This design was run with modified .lib files in place of the original ASAP7 PDK's. Gate delays, capacitances and power were changed (see the excerpt below), so these are not the results of the original ASAP7. The PDK's .lef, .gds and wire RC files are unchanged.

File: config.mk
export PLATFORM = asap7
export DESIGN_NAME = dac_write_sched
export DESIGN_NICKNAME = d
export VERILOG_FILES = /design/src/rtl/dac_write_sched.sv
export SDC_FILE = /design/constraint.sdc
export NUM_CORES = 1
export LEC_CHECK = 0
export ABC_AREA = 1
export BUFFER_PORTS_ARGS = -buffer_cell BUFx4_ASAP7_75t_R
export CORE_UTILIZATION = 50
export CORNER = TC
export DETAILED_ROUTE_END_ITERATION = 10
export GPL_ROUTABILITY_DRIVEN = 1
export GPL_TIMING_DRIVEN = 0
export HOLD_SLACK_MARGIN = 12.0
export PLACE_DENSITY = 0.85
export SYNTH_ARGS = -nofsm -noshare
export SYNTH_HDL_FRONTEND = slang
export SYNTH_SLANG_ARGS = --single-unit
export TC_NLDM_LIB_FILES = /design/modified/asap7sc7p5t_AO_RVT_TT_nldm_211120.lib /design/modified/asap7sc7p5t_INVBUF_RVT_TT_nldm_220122.lib /design/modified/asap7sc7p5t_OA_RVT_TT_nldm_211120.lib /design/modified/asap7sc7p5t_SIMPLE_RVT_TT_nldm_211120.lib /design/modified/asap7sc7p5t_SEQ_RVT_TT_nldm_220123.lib
File: constraint.sdc
# times in ps, capacitances in fF
create_clock -name CLOCK_50 -period 378 [get_ports CLOCK_50]
set_input_delay 18.9 -clock CLOCK_50 [delete_from_list [all_inputs] [get_ports CLOCK_50]]
set_output_delay 18.9 -clock CLOCK_50 [all_outputs]
set_load 5 [all_outputs]
File: src/rtl/dac_write_sched.sv
// Write scheduler for the 16-bit loop-control DAC behind a shared single-CS SPI master.
// Arbitrates boot/manual/loop writers, clamps the word, sends MSB then LSB, and enforces a CS-idle gap.
module dac_write_sched #(
    parameter logic [15:0] DAC_INIT = 16'h9E23,
    parameter logic [15:0] DAC_MIN  = 16'h0400,
    parameter logic [15:0] DAC_MAX  = 16'hFBFF,
    parameter int unsigned GAP_CYC  = 550
) (
    input  logic        CLOCK_50,
    input  logic        reset,
    input  logic        loop_req,
    input  logic [15:0] loop_val,
    output logic        loop_ack,
    input  logic        man_req,
    input  logic [15:0] man_val,
    output logic        man_ack,
    input  logic        spi_ready,
    output logic [7:0]  spi_byte,
    output logic        spi_dv,
    output logic        busy,
    output logic [15:0] dac_val,
    output logic        wr_done,
    output logic [15:0] wr_count,
    output logic [7:0]  clamp_count
);

    localparam int unsigned GW = (GAP_CYC > 1) ? $clog2(GAP_CYC) : 1;

    typedef enum logic [2:0] {
        S_IDLE,
        S_SEND_HI,
        S_WAIT_HI,
        S_SEND_LO,
        S_WAIT_LO,
        S_GAP
    } state_t;

    state_t        state_q, state_d;
    logic          boot_pend_q, boot_pend_d;
    logic [15:0]   word_q, word_d;
    logic          first_q, first_d;
    logic [GW-1:0] gap_cnt_q, gap_cnt_d;
    logic [7:0]    byte_q, byte_d;
    logic          busy_q, busy_d;
    logic          wr_done_q, wr_done_d;
    logic [15:0]   dac_val_q, dac_val_d;
    logic [15:0]   wr_count_q, wr_count_d;
    logic [7:0]    clamp_count_q, clamp_count_d;
    logic          grant_user;
    logic [15:0]   grant_val;

    function automatic logic [15:0] clamp_word(input logic [15:0] v);
        if (v < DAC_MIN)
            return DAC_MIN;
        else if (v > DAC_MAX)
            return DAC_MAX;
        else
            return v;
    endfunction

    always_ff @(posedge CLOCK_50 or posedge reset) begin
        if (reset) begin
            state_q       <= S_IDLE;
            boot_pend_q   <= 1'b1;
            word_q        <= DAC_INIT;
            first_q       <= 1'b0;
            gap_cnt_q     <= '0;
            byte_q        <= 8'h00;
            busy_q        <= 1'b0;
            wr_done_q     <= 1'b0;
            dac_val_q     <= DAC_INIT;
            wr_count_q    <= 16'h0000;
            clamp_count_q <= 8'h00;
        end else begin
            state_q       <= state_d;
            boot_pend_q   <= boot_pend_d;
            word_q        <= word_d;
            first_q       <= first_d;
            gap_cnt_q     <= gap_cnt_d;
            byte_q        <= byte_d;
            busy_q        <= busy_d;
            wr_done_q     <= wr_done_d;
            dac_val_q     <= dac_val_d;
            wr_count_q    <= wr_count_d;
            clamp_count_q <= clamp_count_d;
        end
    end

    always_comb begin
        state_d       = state_q;
        boot_pend_d   = boot_pend_q;
        word_d        = word_q;
        first_d       = first_q;
        gap_cnt_d     = gap_cnt_q;
        byte_d        = byte_q;
        busy_d        = busy_q;
        wr_done_d     = 1'b0;
        dac_val_d     = dac_val_q;
        wr_count_d    = wr_count_q;
        clamp_count_d = clamp_count_q;
        grant_user    = 1'b0;
        grant_val     = 16'h0000;
        man_ack       = 1'b0;
        loop_ack      = 1'b0;
        spi_dv        = 1'b0;
        spi_byte      = byte_q;

        case (state_q)
            S_IDLE: begin
                if (boot_pend_q) begin
                    boot_pend_d = 1'b0;
                    word_d      = DAC_INIT;
                end else if (man_req) begin
                    man_ack    = 1'b1;
                    grant_user = 1'b1;
                    grant_val  = man_val;
                end else if (loop_req) begin
                    loop_ack   = 1'b1;
                    grant_user = 1'b1;
                    grant_val  = loop_val;
                end
                if (grant_user) begin
                    word_d = clamp_word(grant_val);
                    if (word_d != grant_val && clamp_count_q != 8'hFF)
                        clamp_count_d = clamp_count_q + 8'd1;
                end
                if (boot_pend_q || grant_user) begin
                    busy_d  = 1'b1;
                    state_d = S_SEND_HI;
                end
            end
            S_SEND_HI: begin
                if (spi_ready) begin
                    spi_dv   = 1'b1;
                    spi_byte = word_q[15:8];
                    byte_d   = word_q[15:8];
                    first_d  = 1'b1;
                    state_d  = S_WAIT_HI;
                end
            end
            // The master drops ready one cycle after dv, so the first wait cycle is blind.
            S_WAIT_HI: begin
                first_d = 1'b0;
                if (!first_q && spi_ready)
                    state_d = S_SEND_LO;
            end
            S_SEND_LO: begin
                if (spi_ready) begin
                    spi_dv   = 1'b1;
                    spi_byte = word_q[7:0];
                    byte_d   = word_q[7:0];
                    first_d  = 1'b1;
                    state_d  = S_WAIT_LO;
                end
            end
            S_WAIT_LO: begin
                first_d = 1'b0;
                if (!first_q && spi_ready) begin
                    dac_val_d  = word_q;
                    wr_done_d  = 1'b1;
                    wr_count_d = wr_count_q + 16'd1;
                    gap_cnt_d  = '0;
                    state_d    = S_GAP;
                end
            end
            S_GAP: begin
                if (gap_cnt_q == GW'(GAP_CYC - 1)) begin
                    busy_d  = 1'b0;
                    state_d = S_IDLE;
                end else begin
                    gap_cnt_d = gap_cnt_q + GW'(1);
                end
            end
            default: state_d = S_IDLE;
        endcase
    end

    assign busy        = busy_q;
    assign wr_done     = wr_done_q;
    assign dac_val     = dac_val_q;
    assign wr_count    = wr_count_q;
    assign clamp_count = clamp_count_q;

endmodule

File: asap7_excerpts/config.mk
# From asap7/config.mk (excerpt)
# The design's config.mk overrides what is set with ?=.
export DONT_USE_CELLS          = *x1p*_ASAP7* *xp*_ASAP7*
export DONT_USE_CELLS          += SDF* ICG*
export PLACE_DENSITY ?= 0.60
export MIN_ROUTING_LAYER       ?= M2
export MIN_CLK_ROUTING_LAYER   ?= M4
export MAX_ROUTING_LAYER       ?= M7
File: asap7_excerpts/tech.lef
# From asap7/lef/asap7_tech_1x_201209.lef (excerpt)
LAYER M2
  TYPE ROUTING ;
  DIRECTION HORIZONTAL ;
  WIDTH 0.018 ;
  PITCH 0.045 0.036 ;
END M2
LAYER M3
  TYPE ROUTING ;
  DIRECTION VERTICAL ;
  PITCH 0.036 ;
  WIDTH 0.018 ;
END M3
LAYER M4
  TYPE ROUTING ;
  DIRECTION HORIZONTAL ;
  PITCH 0.048 ;
  WIDTH 0.024 ;
END M4
LAYER M5
  TYPE ROUTING ;
  DIRECTION VERTICAL ;
  PITCH 0.048 ;
  WIDTH 0.024 ;
END M5
LAYER M6
  TYPE ROUTING ;
  DIRECTION HORIZONTAL ;
  PITCH 0.064 ;
  WIDTH 0.032 ;
END M6
LAYER M7
  TYPE ROUTING ;
  DIRECTION VERTICAL ;
  PITCH 0.064 ;
  WIDTH 0.032 ;
  TYPE ROUTING ;
  DIRECTION VERTICAL ;
END M7
# From asap7/lef/asap7sc7p5t_28_R_1x_220121a.lef (excerpt)
SITE asap7sc7p5t
  CLASS CORE ;
  SIZE 0.054 BY 0.270 ;
END asap7sc7p5t
File: asap7_excerpts/setRC.tcl
# From asap7/setRC.tcl (excerpt)
# Resistance in kohm and capacitance in fF, per um of wire. Final timing uses extracted values instead.
set_layer_rc -layer M2 -resistance 4.62311E-02 -capacitance 1.84542E-01
set_layer_rc -layer M3 -resistance 3.63251E-02 -capacitance 1.53955E-01
set_layer_rc -layer M4 -resistance 2.03083E-02 -capacitance 1.89434E-01
set_layer_rc -layer M5 -resistance 1.93005E-02 -capacitance 1.71593E-01
set_layer_rc -layer M6 -resistance 1.18619E-02 -capacitance 1.76146E-01
set_layer_rc -layer M7 -resistance 1.25311E-02 -capacitance 1.47030E-01
set_wire_rc -signal -resistance 3.23151E-02 -capacitance 1.73323E-01
set_wire_rc -clock -resistance 5.13971E-02 -capacitance 1.44549E-01
File: asap7_excerpts/modified/cells.lib
/* modified .lib: these are not the original PDK's values */
/* An excerpt, not the whole library; the values are the modified ones that the flow read. Cells:
   for some kinds of gate, the type with the most instances after synthesis of run 1. Some cells of
   the worst setup path after synthesis of run 1 are included. Some of that path's arcs have their
   delay table, with only the index points near the path's slews and loads. Further tables are
   examples, with their first few index points only. Units and nominal conditions, the same in each
   file, are given once. Other cells, attributes and tables are omitted. */
/* /design/modified/asap7sc7p5t_AO_RVT_TT_nldm_211120.lib (modified) */
library (asap7sc7p5t_AO_RVT_TT_nldm_211120) {
  delay_model : table_lookup;
  capacitive_load_unit (1,ff);
  leakage_power_unit : "1pW";
  time_unit : "1ps";
  voltage_unit : "1V";
  nom_voltage : 0.7;
  lu_table_template (delay_template_7x7_x1) {
    variable_1 : input_net_transition;
    variable_2 : total_output_net_capacitance;
  }
  cell (AO21x1_ASAP7_75t_R) {
    area : 0.08748;
    leakage_power () {
      value : 180.786;
    }
    pin (Y) {
      direction : output;
      function : "(A1 * A2) + (B)";
      max_capacitance : 46.08;
      timing () {
        related_pin : "A1";
        timing_sense : positive_unate;
        timing_type : combinational;
        cell_rise (delay_template_7x7_x1) {
          index_1 ("5, 10");
          index_2 ("0.72, 1.44");
          values ( \
            "11.4434, 13.6894", \
            "12.2038, 14.4487" \
          );
        }
      }
    }
    pin (A1) {
      direction : input;
      capacitance : 0.44482;
      rise_capacitance : 0.44482;
      fall_capacitance : 0.437983;
    }
    pin (A2) {
      direction : input;
      capacitance : 0.456016;
      rise_capacitance : 0.456016;
      fall_capacitance : 0.455688;
    }
    pin (B) {
      direction : input;
      capacitance : 0.45659;
      rise_capacitance : 0.451608;
      fall_capacitance : 0.45659;
    }
  }
}
/* /design/modified/asap7sc7p5t_INVBUF_RVT_TT_nldm_220122.lib (modified) */
library (asap7sc7p5t_INVBUF_RVT_TT_nldm_211120) {
  lu_table_template (delay_template_7x7_x1) {
    variable_1 : input_net_transition;
    variable_2 : total_output_net_capacitance;
  }
  power_lut_template (power_template_7x7_x1) {
    variable_1 : input_transition_time;
    variable_2 : total_output_net_capacitance;
  }
  cell (BUFx2_ASAP7_75t_R) {
    area : 0.0729;
    leakage_power () {
      value : 327.422;
    }
    pin (Y) {
      direction : output;
      function : "A";
      max_capacitance : 92.16;
      timing () {
        related_pin : "A";
        timing_sense : positive_unate;
        timing_type : combinational;
        cell_rise (delay_template_7x7_x1) {
          index_1 ("10, 20");
          index_2 ("2.88, 5.76");
          values ( \
            "21.3344, 27.2457", \
            "24.4944, 30.2737" \
          );
        }
      }
    }
    pin (A) {
      direction : input;
      capacitance : 0.443452;
      rise_capacitance : 0.443452;
      fall_capacitance : 0.443411;
    }
  }
  cell (INVx1_ASAP7_75t_R) {
    area : 0.04374;
    leakage_power () {
      value : 72.1339;
    }
    pin (Y) {
      direction : output;
      function : "!A";
      max_capacitance : 46.08;
      timing () {
        related_pin : "A";
        timing_sense : negative_unate;
        timing_type : combinational;
        cell_rise (delay_template_7x7_x1) {
          index_1 ("40, 80, 160");
          index_2 ("1.44, 2.88, 5.76");
          values ( \
            "15.11, 20.6124, 29.1722", \
            "20.53, 28.2807, 39.6533", \
            "27.9624, 38.7345, 54.5827" \
          );
        }
      }
      internal_power () {
        related_pin : "A";
        rise_power (power_template_7x7_x1) {
          index_1 ("5, 10, 20");
          index_2 ("0.72, 1.44, 2.88");
          values ( \
            "0.181148, 0.185888, 0.18909", \
            "0.173193, 0.177665, 0.179034", \
            "0.170404, 0.17323, 0.178849" \
          );
        }
      }
    }
    pin (A) {
      direction : input;
      capacitance : 0.712917;
      rise_capacitance : 0.712917;
      fall_capacitance : 0.712594;
    }
  }
}
/* /design/modified/asap7sc7p5t_OA_RVT_TT_nldm_211120.lib (modified) */
library (asap7sc7p5t_OA_RVT_TT_nldm_211120) {
  lu_table_template (delay_template_7x7_x1) {
    variable_1 : input_net_transition;
    variable_2 : total_output_net_capacitance;
  }
  cell (OA21x2_ASAP7_75t_R) {
    area : 0.10206;
    leakage_power () {
      value : 446.333;
    }
    pin (Y) {
      direction : output;
      function : "(A1 * B) + (A2 * B)";
      max_capacitance : 92.16;
      timing () {
        related_pin : "A1";
        timing_sense : positive_unate;
        timing_type : combinational;
        cell_rise (delay_template_7x7_x1) {
          index_1 ("5, 10");
          index_2 ("1.44, 2.88");
          values ( \
            "22.297, 26.1955", \
            "23.9047, 27.8005" \
          );
        }
      }
    }
    pin (A1) {
      direction : input;
      capacitance : 0.499216;
      rise_capacitance : 0.49243;
      fall_capacitance : 0.499216;
    }
    pin (A2) {
      direction : input;
      capacitance : 0.526402;
      rise_capacitance : 0.525532;
      fall_capacitance : 0.526402;
    }
    pin (B) {
      direction : input;
      capacitance : 0.515389;
      rise_capacitance : 0.515389;
      fall_capacitance : 0.5086;
    }
  }
}
/* /design/modified/asap7sc7p5t_SIMPLE_RVT_TT_nldm_211120.lib (modified) */
library (asap7sc7p5t_SIMPLE_RVT_TT_nldm_211120) {
  lu_table_template (delay_template_7x7_x1) {
    variable_1 : input_net_transition;
    variable_2 : total_output_net_capacitance;
  }
  power_lut_template (power_template_7x7_x1) {
    variable_1 : input_transition_time;
    variable_2 : total_output_net_capacitance;
  }
  cell (AND2x2_ASAP7_75t_R) {
    area : 0.08748;
    leakage_power () {
      value : 302.568;
    }
    pin (Y) {
      direction : output;
      function : "(A * B)";
      max_capacitance : 92.16;
      timing () {
        related_pin : "B";
        timing_sense : positive_unate;
        timing_type : combinational;
        cell_rise (delay_template_7x7_x1) {
          index_1 ("10, 20, 40");
          index_2 ("1.44, 2.88, 5.76");
          values ( \
            "23.1462, 27.1121, 34.0097", \
            "26.4991, 30.4358, 37.3538", \
            "32.1042, 36.1371, 43.1347" \
          );
        }
      }
    }
    pin (A) {
      direction : input;
      capacitance : 0.439827;
      rise_capacitance : 0.439827;
      fall_capacitance : 0.427794;
    }
    pin (B) {
      direction : input;
      capacitance : 0.478953;
      rise_capacitance : 0.478683;
      fall_capacitance : 0.478953;
    }
  }
  cell (NAND2x1_ASAP7_75t_R) {
    area : 0.08748;
    leakage_power () {
      value : 152.363;
    }
    pin (Y) {
      direction : output;
      function : "(!A) + (!B)";
      max_capacitance : 46.08;
      timing () {
        related_pin : "A";
        timing_sense : negative_unate;
        timing_type : combinational;
        cell_rise (delay_template_7x7_x1) {
          index_1 ("5, 10, 20");
          index_2 ("0.72, 1.44, 2.88");
          values ( \
            "8.82053, 11.3401, 16.2544", \
            "10.2786, 12.8809, 17.7788", \
            "13.3881, 15.9413, 20.8999" \
          );
        }
      }
    }
    pin (A) {
      direction : input;
      capacitance : 0.841656;
      rise_capacitance : 0.841656;
      fall_capacitance : 0.810875;
    }
    pin (B) {
      direction : input;
      capacitance : 0.841781;
      rise_capacitance : 0.840517;
      fall_capacitance : 0.841781;
    }
  }
  cell (NOR2x1_ASAP7_75t_R) {
    area : 0.08748;
    leakage_power () {
      value : 132.121;
    }
    pin (Y) {
      direction : output;
      function : "(!A * !B)";
      max_capacitance : 46.08;
      timing () {
        related_pin : "A";
        timing_sense : negative_unate;
        timing_type : combinational;
        cell_rise (delay_template_7x7_x1) {
          index_1 ("5, 10, 20");
          index_2 ("0.72, 1.44, 2.88");
          values ( \
            "8.9263, 11.6247, 16.9406", \
            "10.3724, 13.0921, 18.4357", \
            "12.6685, 15.6948, 21.067" \
          );
        }
      }
      internal_power () {
        related_pin : "B";
        rise_power (power_template_7x7_x1) {
          index_1 ("5, 10");
          index_2 ("0.72, 1.44");
          values ( \
            "0.390019, 0.397662", \
            "0.377653, 0.389415" \
          );
        }
      }
    }
    pin (A) {
      direction : input;
      capacitance : 0.961306;
      rise_capacitance : 0.925193;
      fall_capacitance : 0.961306;
    }
    pin (B) {
      direction : input;
      capacitance : 0.976493;
      rise_capacitance : 0.976493;
      fall_capacitance : 0.974122;
    }
  }
  cell (OR3x1_ASAP7_75t_R) {
    area : 0.08748;
    leakage_power () {
      value : 119.532;
    }
    pin (Y) {
      direction : output;
      function : "(A) + (B) + (C)";
      max_capacitance : 46.08;
      timing () {
        related_pin : "B";
        timing_sense : positive_unate;
        timing_type : combinational;
        cell_rise (delay_template_7x7_x1) {
          index_1 ("5, 10");
          index_2 ("1.44, 2.88, 5.76, 11.52");
          values ( \
            "19.4451, 26.1528, 39.3041, 65.4452", \
            "21.4275, 28.1436, 41.3024, 67.449" \
          );
        }
      }
    }
    pin (A) {
      direction : input;
      capacitance : 0.709811;
      rise_capacitance : 0.709811;
      fall_capacitance : 0.707294;
    }
    pin (B) {
      direction : input;
      capacitance : 0.663674;
      rise_capacitance : 0.650092;
      fall_capacitance : 0.663674;
    }
    pin (C) {
      direction : input;
      capacitance : 0.664018;
      rise_capacitance : 0.649168;
      fall_capacitance : 0.664018;
    }
  }
  cell (TIEHIx1_ASAP7_75t_R) {
    area : 0.04374;
    leakage_power () {
      value : 1.9378;
    }
    pin (H) {
      direction : output;
      function : "1";
    }
  }
  cell (XOR2x2_ASAP7_75t_R) {
    area : 0.16038;
    leakage_power () {
      value : 423.552;
    }
    pin (Y) {
      direction : output;
      function : "(A * !B) + (!A * B)";
      max_capacitance : 92.16;
      timing () {
        related_pin : "A";
        timing_sense : positive_unate;
        timing_type : combinational;
        when : "!B";
        cell_rise (delay_template_7x7_x1) {
          index_1 ("5, 10, 20");
          index_2 ("1.44, 2.88");
          values ( \
            "19.2618, 22.5285", \
            "20.2705, 23.5349", \
            "22.1408, 25.39" \
          );
        }
      }
    }
    pin (A) {
      direction : input;
      capacitance : 0.874795;
      rise_capacitance : 0.79719;
      fall_capacitance : 0.874795;
    }
    pin (B) {
      direction : input;
      capacitance : 0.923429;
      rise_capacitance : 0.923429;
      fall_capacitance : 0.91612;
    }
  }
}
/* /design/modified/asap7sc7p5t_SEQ_RVT_TT_nldm_220123.lib (modified) */
library (asap7sc7p5t_SEQ_RVT_TT_nldm_220123) {
  lu_table_template (delay_template_7x7) {
    variable_1 : input_net_transition;
    variable_2 : total_output_net_capacitance;
  }
  power_lut_template (passive_power_template_7x1) {
    variable_1 : input_transition_time;
  }
  cell (DFFASRHQNx1_ASAP7_75t_R) {
    area : 0.37908;
    leakage_power () {
      value : 721.388;
    }
    pin (QN) {
      direction : output;
      function : "IQN";
      max_capacitance : 46.08;
      timing () {
        related_pin : "CLK";
        timing_sense : non_unate;
        timing_type : rising_edge;
        cell_fall (delay_template_7x7) {
          index_1 ("5, 10");
          index_2 ("1.44, 2.88, 5.76");
          values ( \
            "69.1783, 79.9872, 95.9679", \
            "71.2309, 82.045, 98.0257" \
          );
        }
      }
    }
    pin (CLK) {
      direction : input;
      capacitance : 0.509189;
      rise_capacitance : 0.509189;
      fall_capacitance : 0.507206;
      internal_power () {
        when : "(!D * !RESETN * !SETN * !QN)";
        rise_power (passive_power_template_7x1) {
          index_1 ("5, 10, 20");
          values ( \
            "0.309736, 0.306365, 0.300704" \
          );
        }
      }
    }
    pin (D) {
      direction : input;
      capacitance : 0.617847;
      rise_capacitance : 0.617847;
      fall_capacitance : 0.614631;
    }
    pin (RESETN) {
      direction : input;
      capacitance : 0.813769;
      rise_capacitance : 0.813769;
      fall_capacitance : 0.811056;
    }
    pin (SETN) {
      direction : input;
      capacitance : 1.1874;
      rise_capacitance : 1.18496;
      fall_capacitance : 1.1874;
    }
    ff (IQN,IQNN) {
      clear : "!SETN";
      clocked_on : "CLK";
      next_state : "!D";
      preset : "!RESETN";
    }
  }
}
Results with the modified .lib:
* Word level (Yosys, flattened, before mapping)
Index checks and enable logic that the tools add are counted.
** Word-level totals
- Logic and storage cells :: 92
- Memories :: 0
- Bits in writable memories :: 0
- Output and inout bits :: 53
- Bits in read-only memories :: 0
- Bits in latches :: 0
- Register bits after elaboration :: 81
** Operators by class
- $add $sub $neg :: 3
- Eq/ne operators :: 16
- Div/mod/pow operators :: 0
- Shift operators :: 0
- Reduce and logical (&&, ||, !) cells :: 18
- Bitwise operators :: 0
- Multiply operators :: 0
- Multiplexer cells :: 42
- Order comparisons :: 2
** Operators by type and width (number)
- 16-bit two-way mux :: 10
- 10-bit two-way mux :: 2
- 10-bit one-hot mux with 2 select lines :: 1
- 3-bit two-way mux :: 6
- 3-bit one-hot mux with 6 select lines :: 1
- 1-bit two-way mux :: 17
- 16-bit by 1-bit adder with 16-bit output (second input constant) :: 1
- 16-bit > comparator (second input constant) :: 1
- 16-bit by 11-bit < comparator with 1-bit output (second input constant) :: 1
- 8-bit two-way mux :: 2
- 16-bit != test :: 1
- 8-bit one-hot mux with 2 select lines :: 1
- 2-bit != test (second input constant) :: 7
- 10-bit by 1-bit adder with 10-bit output (second input constant) :: 1
- 10-bit equality test (second input constant) :: 1
- 3-bit AND reduction :: 3
- 8-bit by 1-bit adder with 8-bit output (second input constant) :: 1
- 8-bit != test (second input constant) :: 1
- 2-bit nonzero test :: 4
- 3-bit by 2-bit equality test with 1-bit output (second input constant) :: 2
- 3-bit equality test (second input constant) :: 2
- 2-bit AND reduction :: 3
- 6-bit AND reduction :: 1
- 1-bit one-hot mux with 2 select lines :: 2
- other kinds (7) :: 9

* Logic depth before layout (Yosys ltp)
Gate-level depths: netlist of run 1.
- Word-level depth :: 12
- Mapped depth :: 11
- Mapped depth without buffers :: 11

* Worst setup path after synthesis of run 1
OpenSTA, ideal clock, no wires.
- Path kind :: register -> register
- Start point :: register state_q[0]
- End point :: register byte_q[0]
- Cell stages (with the launch flop) :: 6
- Required time :: 342.9 ps
- Buffers on the path :: 1
- Data arrival time :: 226.1 ps
- Setup time :: 35.1 ps
- Slack :: 116.8 ps
- Cells stage by stage :: DFFASRHQNx1 -> INVx1 -> AND3x1 -> BUFx2 -> AND2x2 -> OR3x1
** On the way
- Longest elaborated chain between the ends :: 2
- Elaborated cells between the ends (all ways) :: 3
- Those cells by class :: 2 x eq/ne; 1 x mux
** Ends and longest elaborated chain
- start: declaration :: RTL line 38 : state_t state_q, state_d;
- start signal: assignment :: RTL line 75 : state_q <= state_d;
- 3-bit by 2-bit equality test with 1-bit output or 3-bit by 1-bit equality test with 1-bit output (tied branches)
- 8-bit one-hot mux with 2 select lines *
- net spi_byte[0] :: RTL line 18 : output logic [7:0] spi_byte,
- end signal: assignment :: RTL line 80 : byte_q <= byte_d;
- end: declaration :: RTL line 43 : logic [7:0] byte_q, byte_d;
Mark *: on every way through the listed nets, which the timed path passes. The rest lies on a longest branch.
A chain may end at the register's enable or synchronous reset.

* Worst setup path in the final report of run 1
- Start point :: register state_q[2]
- End point :: output spi_byte[5]
** On the way
- Longest elaborated chain between the ends :: 2
- Elaborated cells between the ends (all ways) :: 3
- Those cells by class :: 2 x eq/ne; 1 x mux
** Ends and longest elaborated chain
- 3-bit by 2-bit equality test with 1-bit output or 3-bit by 1-bit equality test with 1-bit output (tied branches) :: RTL line 108 : case (state_q)
- 8-bit one-hot mux with 2 select lines * :: RTL line 108
- end: declaration :: RTL line 18
Every way passes the cells marked *; elsewhere a longest branch is shown, timed or not.

* The excerpt's cells in the synthesized netlist of run 1
** Cells by type
- INVx1 :: number 115, area 5.030 µm²
- NOR2x1 :: number 82, area 7.173 µm²
- DFFASRHQNx1 :: number 81, area 30.705 µm²
- AO21x1 :: number 57, area 4.986 µm²
- NAND2x1 :: number 49, area 4.287 µm²
- XOR2x2 :: number 14, area 2.245 µm²
- AND2x2 :: number 12, area 1.050 µm²
- BUFx2 :: number 12, area 0.875 µm²
- OR3x1 :: number 10, area 0.875 µm²
- OA21x2 :: number 6, area 0.612 µm²
- TIEHIx1 :: number 1, area 0.044 µm²
- other types (20) :: number 125, area 15.921 µm²
- all cells :: number 564, area 73.804 µm²

* Cell delays on the worst setup path before layout of run 1
OpenSTA, ideal clock, no wires.
** Launch
- Path kind :: register -> register
- Clock arrival at the launching flip-flop :: 0.0 ps
** Arcs
- DFFASRHQNx1 :: pins CLK -> QN, edge in and out rise -> fall, input transition 0.0 ps, fanout 5, load capacitance 3.95 fF, cell delay 83.9 ps, output arrival 83.9 ps
- INVx1 :: pins A -> Y, edge in and out fall -> rise, input transition 53.5 ps, fanout 3, load capacitance 2.56 fF, cell delay 21.8 ps, output arrival 105.7 ps
- AND3x1 :: pins A -> Y, edge in and out rise -> rise, input transition 25.7 ps, fanout 1, load capacitance 0.44 fF, cell delay 28.6 ps, output arrival 134.3 ps
- BUFx2 :: pins A -> Y, edge in and out rise -> rise, input transition 12.1 ps, fanout 9, load capacitance 4.81 fF, cell delay 25.9 ps, output arrival 160.2 ps
- AND2x2 :: pins B -> Y, edge in and out rise -> rise, input transition 23.9 ps, fanout 1, load capacitance 0.65 fF, cell delay 25.4 ps, output arrival 185.6 ps
- OR3x1 :: pins B -> Y, edge in and out rise -> rise, input transition 9.6 ps, fanout 2, load capacitance 5.62 fF, cell delay 40.5 ps, output arrival 226.1 ps
** End of the path
- Data arrival time :: 226.1 ps
- Required time :: 342.9 ps
- Slack :: 116.8 ps

Results with the modified .lib:
==> results by group, run 1 <==
Cells and area
  – Multi-input logic area: 34.9 um^2
  – Nets: 848
  – Area delta synth->final: 29.7%
  – Seq. cell area: 30.7 um^2
  – Final std cells w/o fill: 901
  – Fillers: 712
  – Share of layout cells above drive strength 1: 30.5%
  – Diodes inserted: 0

Clock network
  – CTS tree: done
  – Worst-path clk slew: 25 ps
  – # clock sinks: 81
  – Worst skew pair latency: 60 ps
  – Post-CTS Setup Bufs: 0
  – CTS Buffer Depth: 2
  – Num CTS Buffers: 9
  – H-tree depth: 3
  – CTS root buf: BUFx4

Global route
  – First-pass GRT wire length: 2.44 mm
  – Largest net degree at the start of global routing: 31
  – Grt ovf: 0
  – Total Routing Usage GR: 9.47%
  – Number of global-route vias before repair: 5347

Drt
  – Final WL: 1.47 mm
  – WL M4: 150 um
  – Routed via count: 5524
  – Routed Antenna Nets: 0
  – First-pass iteration count of the detailed router: 4
  – DRT iter0 DRCs: 100
  – M2 WL: 501 um
  – Routed wire per std cell: 1.63 um
  – DRC violations left: 0
  – Vias/cell: 6.13
  – M3 wire length: 747 um

Place
  – GPL Wtd Cong: 0.557
  – Inst Count DP: 822
  – Pre-CTS setup slack: 86.2 ps
  – I/O Buffers: 88
  – Detail Placement HPWL: 1.12 mm

Timing
  – Setup WS post-layout: 18.1 ps
  – Slew @ Worst Pin: 83.7 ps
  – Fmax: 2.78 GHz
  – Slew Limit Fails: 0
  – Slew headroom: 73.9%
  – Final Hold Fails: 0
  – Min cycle time layout: 360 ps
  – RSZ-0062 raised after global routing: false
  – Worst Clk Skew: 3.94 ps
  – Fin crit share: 95.2%
  – Setup violators final: 0

Hold path
  – Endpoint with the worst hold slack: word_q[6]$_DFFE_PP0P_
  – Worst hold path depth: 7
  – Worst Hold Class: primary input to register
  – Hold Startpoint: man_val[6]

Die
  – Die ar.: 200 um^2
  – Core area: 144 um^2
  – Rows: 44
  – Starting Density: 51.4%
  – Die H: 14.1 um
  – I/O pin cnt: 90
  – Die X: 14.1 um

Run status
  – Status: completed

Synth
  – Cell count after synthesis: 564
  – Synth top area cells: DFFASRHQNx1, NOR2x1, INVx1
  – Syn avg cell area: 0.131 um^2
  – Register bit total from synthesis: 81
  – FFs w/ async S/R, synth: 100%
  – Top cell type's share of synthesized area: 41.6%
  – Top_reg_cell synth: DFFASRHQNx1
  – Area leader, netlist: DFFASRHQNx1
  – Synth warnings: 1
  – Unique cell type count in the Yosys netlist: 31
  – Sequential share of the synthesized area: 41.6%
  – Mapped Area: 73.8 um^2

Worst setup path
  – CP peak stage delay: 84 ps
  – Setup crit start kind: register
  – Arrival @ worst endpoint: 341 ps
  – CP most frequent cell: NOR2x1
  – Worst-path cell chain: INVx1, NOR2x1, BUFx3, NOR2x1, OR3x1, BUFx4
  – Peak fanout along the critical path: 10
  – Slowest cell on crit path: DFFASRHQNx1
  – Required @ worst endpoint: 359 ps
  – R2R setup slack: 101 ps
  – RR Startpoint: state_q[0]$_DFFE_PP0P_
  – Reg2Reg Depth: 7
  – Reg2Reg Capture Point: word_q[11]$_DFFE_PP1P_
  – WS Path Type: register to output port
  – Worst Setup End Kind: output port

Pwr
  – Peak supply drop: 4390 uV
  – Pwr/cell area: 15800 nW/um^2
  – Leak Pwr: 148 nW

Run
  – Max Cap Violations: 0
metrics by stage:
step | power [mW] | util (%) | hold slack [ps] | setup TNS [ps] | area, um^2
after floorplan | 1.15 | - | 27.0 | 0 | 77.3
after global placement | 1.33 | 61.8 | 51.4 | -48.9 | 88.9
after detailed placement | 1.35 | 62.3 | 41.7 | 0 | 89.5
after CTS | 1.52 | 66.6 | 12.6 | 0 | 95.7
after global routing | 1.57 | 66.6 | 13.3 | 0 | 95.7
final | 1.52 | 66.6 | 14.3 | 0 | 95.7
cells in the final DEF (no fill, tap or decap), types with 2 or more instances in the layout:
cell type      n
AO21x1        57
XOR2x2        14
AND3x1        10
OAI21x1        3
BUFx3          7
AO32x1         3
INVx1        114
TIEHIx1       81
AOI21x1       33
AOI22x1       19
INVx2         12
BUFx4f         3
BUFx16f        2
OAI22x1        2
NOR2x1        82
BUFx2         77
AND2x4         2
AOI211x1      10
INVx3          2
NAND3x1       11
OA21x2         6
DFFASRHQNx1   81
NAND2x2        2
NAND2x1       49
OR3x1         10
AND2x2        12
BUFx4         97
AO31x2         2
BUFx6f         3
power by group:
| part | internal, mW | switching [mW] | total, mW |
|---|---|---|---|
| sequential | 0.423 | 0.0832 | 0.506 |
| clock | 0.0690 | 0.0872 | 0.156 |
| combinational | 0.431 | 0.422 | 0.853 |
| total | 0.923 | 0.593 | 1.52 |
flip-flops by register name, summed over array words and instances (netlist names), 3 cells and up:
register     cells
dac_val         16
word_q          16
wr_count        16
gap_cnt_q       10
byte_q           8
clamp_count      8
state_q          3
cell families after synthesis:
kind of cell,synth area share [%]
AND/OR/NAND/NOR,23.0
XOR/XNOR,3.26
AO/OA/AOI/OAI,21.1
other,0.0593
buffers and inverters,11.0
flip-flops,41.6
critical path: cells and delay by family, from the launching register on:
family                 cells  cell delay [ps]
flip-flops                 1               84
AND/OR/NAND/NOR            3               95
buffers and inverters      3              100
layout make-up:
class | instances | area share, %
clock buffer | 10 | 1.17
tie | 81 | 3.70
multi-input combinational | 331 | 36.5
clock inverter | 3 | 0.244
buffer | 25 | 2.58
tap | 88 | 2.68
sequential | 81 | 32.1
timing repair buffer | 156 | 15.1
inverter | 126 | 5.94
cell usage after synthesis (10+ instances only):
cell type / instances
DFFASRHQNx1: 81
NAND3x1: 11
AND2x2: 12
NAND2x1: 49
OR3x1: 10
AOI21x1: 33
INVx2: 11
AO21x1: 57
AOI211x1: 10
INVx1: 115
NOR2x1: 82
AOI22x1: 19
XOR2x2: 14
AND3x1: 10
BUFx2: 12
worst max path at each step:
stage / startpoint / to / slack, ps / cells past startpoint
floorplan: reset / boot_pend_q$_DFFE_PP1P_ / 77 / 1
global placement: reset / boot_pend_q$_DFFE_PP1P_ / -7 / 2
detailed placement: state_q[2]$_DFFE_PP0P_ / spi_byte[0] / 86 / 6
CTS: state_q[2]$_DFFE_PP0P_ / spi_byte[5] / 12 / 6
global route: state_q[2]$_DFFE_PP0P_ / spi_byte[5] / 7 / 6
finish: state_q[2]$_DFFE_PP0P_ / spi_byte[5] / 18 / 6
repair_timing:
| action | 4_1_cts | 5_1_grt |
|---|---|---|
| hold endpoints to repair | 49 | 0 |
| hold buffers | 66 | 0 |
| endpoints found under the setup margin | 0 | 2 |
| resized for setup | 0 | 1 |
per-layer routing:
layer  vias up  track usage (%)  share of wire (%)
M4          67             2.22                 10
M5           0             3.45                4.6
M3         328             19.9                 51
M6           0                0                  0
M7           -                0                  0
M2        2969             20.6                 34
M1        2160                -                  -
(Power assumes the default switching activity.)
==> inputs of run 2 (changes only) <==
Settings changed: SETUP_SLACK_MARGIN set to 50.0.
Results with the modified .lib:
==> results by group, run 2 (synthesis gave the netlist of run 1 again) <==
Run status
  – Status: completed

Global route
  – Largest net degree at the start of global routing: 31
  – M2 Resource Use GR: 20.7%
  – M4 usage in global routing: 2.30%
  – Grt ovf: 0
  – Number of global-route vias before repair: 5361
  – Total Routing Usage GR: 9.50%
  – M3 Usage GRT: 19.9%
  – Most Used Layer, Global Route: M2
  – First-pass GRT wire length: 2.45 mm

Clock network
  – H-tree depth: 3
  – CTS root buf: BUFx4
  – CTS tree: done
  – Worst-path clk slew: 25 ps
  – # clock sinks: 81
  – CTS Buffer Depth: 2
  – Worst skew pair latency: 60 ps
  – Num CTS Buffers: 9

Die
  – Rows: 44
  – Die ar.: 200 um^2
  – Die H: 14.1 um
  – I/O pin cnt: 90
  – Core area: 144 um^2
  – Starting Density: 51.4%
  – Die X: 14.1 um

Drt
  – Routed Antenna Nets: 0
  – Vias/cell: 6.13
  – DRT iter0 DRCs: 96
  – DRC violations left: 0
  – Routed via count: 5550
  – First-pass iteration count of the detailed router: 4
  – Routed wire per std cell: 1.62 um
  – Final WL: 1.47 mm

Pwr
  – Switching share of power: 38.9%
  – Part of the power in registers: 32.7%
  – Gate power share: 57.2%
  – Peak supply drop: 4420 uV
  – Clk pwr share: 10.1%
  – Leak Pwr: 151 nW
  – Pwr/cell area: 16000 nW/um^2
  – Sw Pwr: 0.600 mW
  – P_int: 0.943 mW

Run
  – Max Cap Violations: 0

Timing
  – RSZ-0062 raised after global routing: true
  – Slew headroom: 74.1%
  – Worst Clk Skew: 4.11 ps
  – Setup violators final: 0
  – Fin crit share: 84.2%
  – Setup WS post-layout: 59.7 ps
  – Final Hold Fails: 0
  – Slew Limit Fails: 0
  – Min cycle time layout: 318 ps
  – Fmax: 3.14 GHz
  – Hold_ws: 14.2 ps
  – Slew @ Worst Pin: 82.8 ps

Hold path
  – Worst hold path depth: 7
  – Hold Startpoint: man_val[6]
  – Worst Hold Class: primary input to register
  – Endpoint with the worst hold slack: word_q[6]$_DFFE_PP0P_

Worst setup path
  – Peak fanout along the critical path: 9
  – Critical Path Stages: 7
  – Reg2Reg Capture Point: state_q[1]$_DFFE_PP0P_
  – Arrival @ worst endpoint: 299 ps
  – Crit path max-delay family: simple AND/OR/NAND/NOR gates
  – Worst Setup End Kind: output port
  – Reg2Reg Depth: 8
  – R2R setup slack: 97 ps
  – CP peak stage delay: 71 ps
  – RR Startpoint: state_q[2]$_DFFE_PP0P_
  – Setup crit start kind: register
  – Worst path bufs/invs: 4
  – Required @ worst endpoint: 359 ps
  – Slowest cell on crit path: DFFASRHQNx1
  – Worst-path cell chain: BUFx6f, INVx1, AND3x1, BUFx3, AND2x2, OR3x1, BUFx4f
  – WS Path Type: register to output port

Cells and area
  – Area delta synth->final: 30.7%
  – Commonest non-fill, non-tap cell in the layout: INVx1
  – Nets: 853
  – Post-layout instance area: 96.5 um^2
  – Diodes inserted: 0
  – Most frequent cells in the layout: INVx1, BUFx4, NOR2x1, DFFASRHQNx1, TIEHIx1
  – Final core occ: 67.1%
  – Fillers: 698
  – Share of layout cells above drive strength 1: 31.2%

Place
  – Detail Placement HPWL: 1.12 mm
  – Pre-CTS setup slack: 86.2 ps
  – GPL Wtd Cong: 0.557
  – I/O Buffers: 88
  – Area after DPL: 89.5 um^2
## run 2: cell types whose count changed in the layout (fill, tap and decap cells not counted), sizes merged
cell	previous run	this run
BUF	191	196
## run 2: through the flow
stage / setup TNS [ps] / power, mW / instances
3_3_place_gp: -48.9 / 1.33 / 820
2_1_floorplan: 0 / 1.15 / 644
5_1_grt: 0 / 1.59 / 906
4_1_cts: 0 / 1.53 / 903
6_report: 0 / 1.54 / 906
3_5_place_dp: 0 / 1.35 / 822
## run 2: how the worst max path moves through the flow
stage / startpoint / end / slack (ps)
6_report: state_q[0]$_DFFE_PP0P_ / spi_byte[0] / 60
5_1_grt: state_q[0]$_DFFE_PP0P_ / spi_byte[0] / 49
4_1_cts: state_q[2]$_DFFE_PP0P_ / spi_byte[0] / 51
3_5_place_dp: state_q[2]$_DFFE_PP0P_ / spi_byte[0] / 86
3_3_place_gp: reset / boot_pend_q$_DFFE_PP1P_ / -7
2_1_floorplan: reset / boot_pend_q$_DFFE_PP1P_ / 77
## run 2: final cells by class
type / count / area, um^2 / share of cell area (%)
Tap cell: 88 / 2.57 / 2.66
Timing Repair Buffer: 161 / 15.1 / 15.6
Inverter: 126 / 5.70 / 5.91
Clock inverter: 3 / 0.233 / 0.242
Clock buffer: 10 / 1.12 / 1.16
Multi-Input combinational cell: 331 / 35.0 / 36.3
Buffer: 25 / 2.54 / 2.63
Sequential cell: 81 / 30.7 / 31.8
Tie cell: 81 / 3.54 / 3.67
## run 2: worst reg2reg max path, stage delays in order, from the launching register on
cell	delay (ps)
DFFASRHQNx1	89
BUFx3	29
NAND2x1	14
NOR2x1	25
INVx1	21
NOR2x1	17
AOI211x1	34
NOR2x1	21
AOI21x1	12
## run 2: what timing repair did
action / 4_1_cts / 5_1_grt
endpoints found under the hold margin: 49 / 0
setup endpoints to repair: 9 / 8
hold buffers: 66 / 0
pin swaps: 0 / 2
setup buffers: 2 / 3
gates resized for setup: 6 / 9
## run 2: power groups by stage
stage          clock network (mW)  logic, mW  registers, mW
2_1_floorplan                   0      0.645          0.503
3_3_place_gp                    0      0.820          0.513
3_5_place_dp                    0      0.835          0.514
4_1_cts                     0.157      0.868          0.504
5_1_grt                     0.166      0.919          0.510
6_report                    0.156      0.883          0.505
## run 2: metal layers
metal | routed length [um] | vias up
M5 | 67 | 0
M2 | 498 | 2957
M7 | 0 | -
M4 | 160 | 69
M1 | - | 2170
M6 | 0 | 0
M3 | 746 | 354
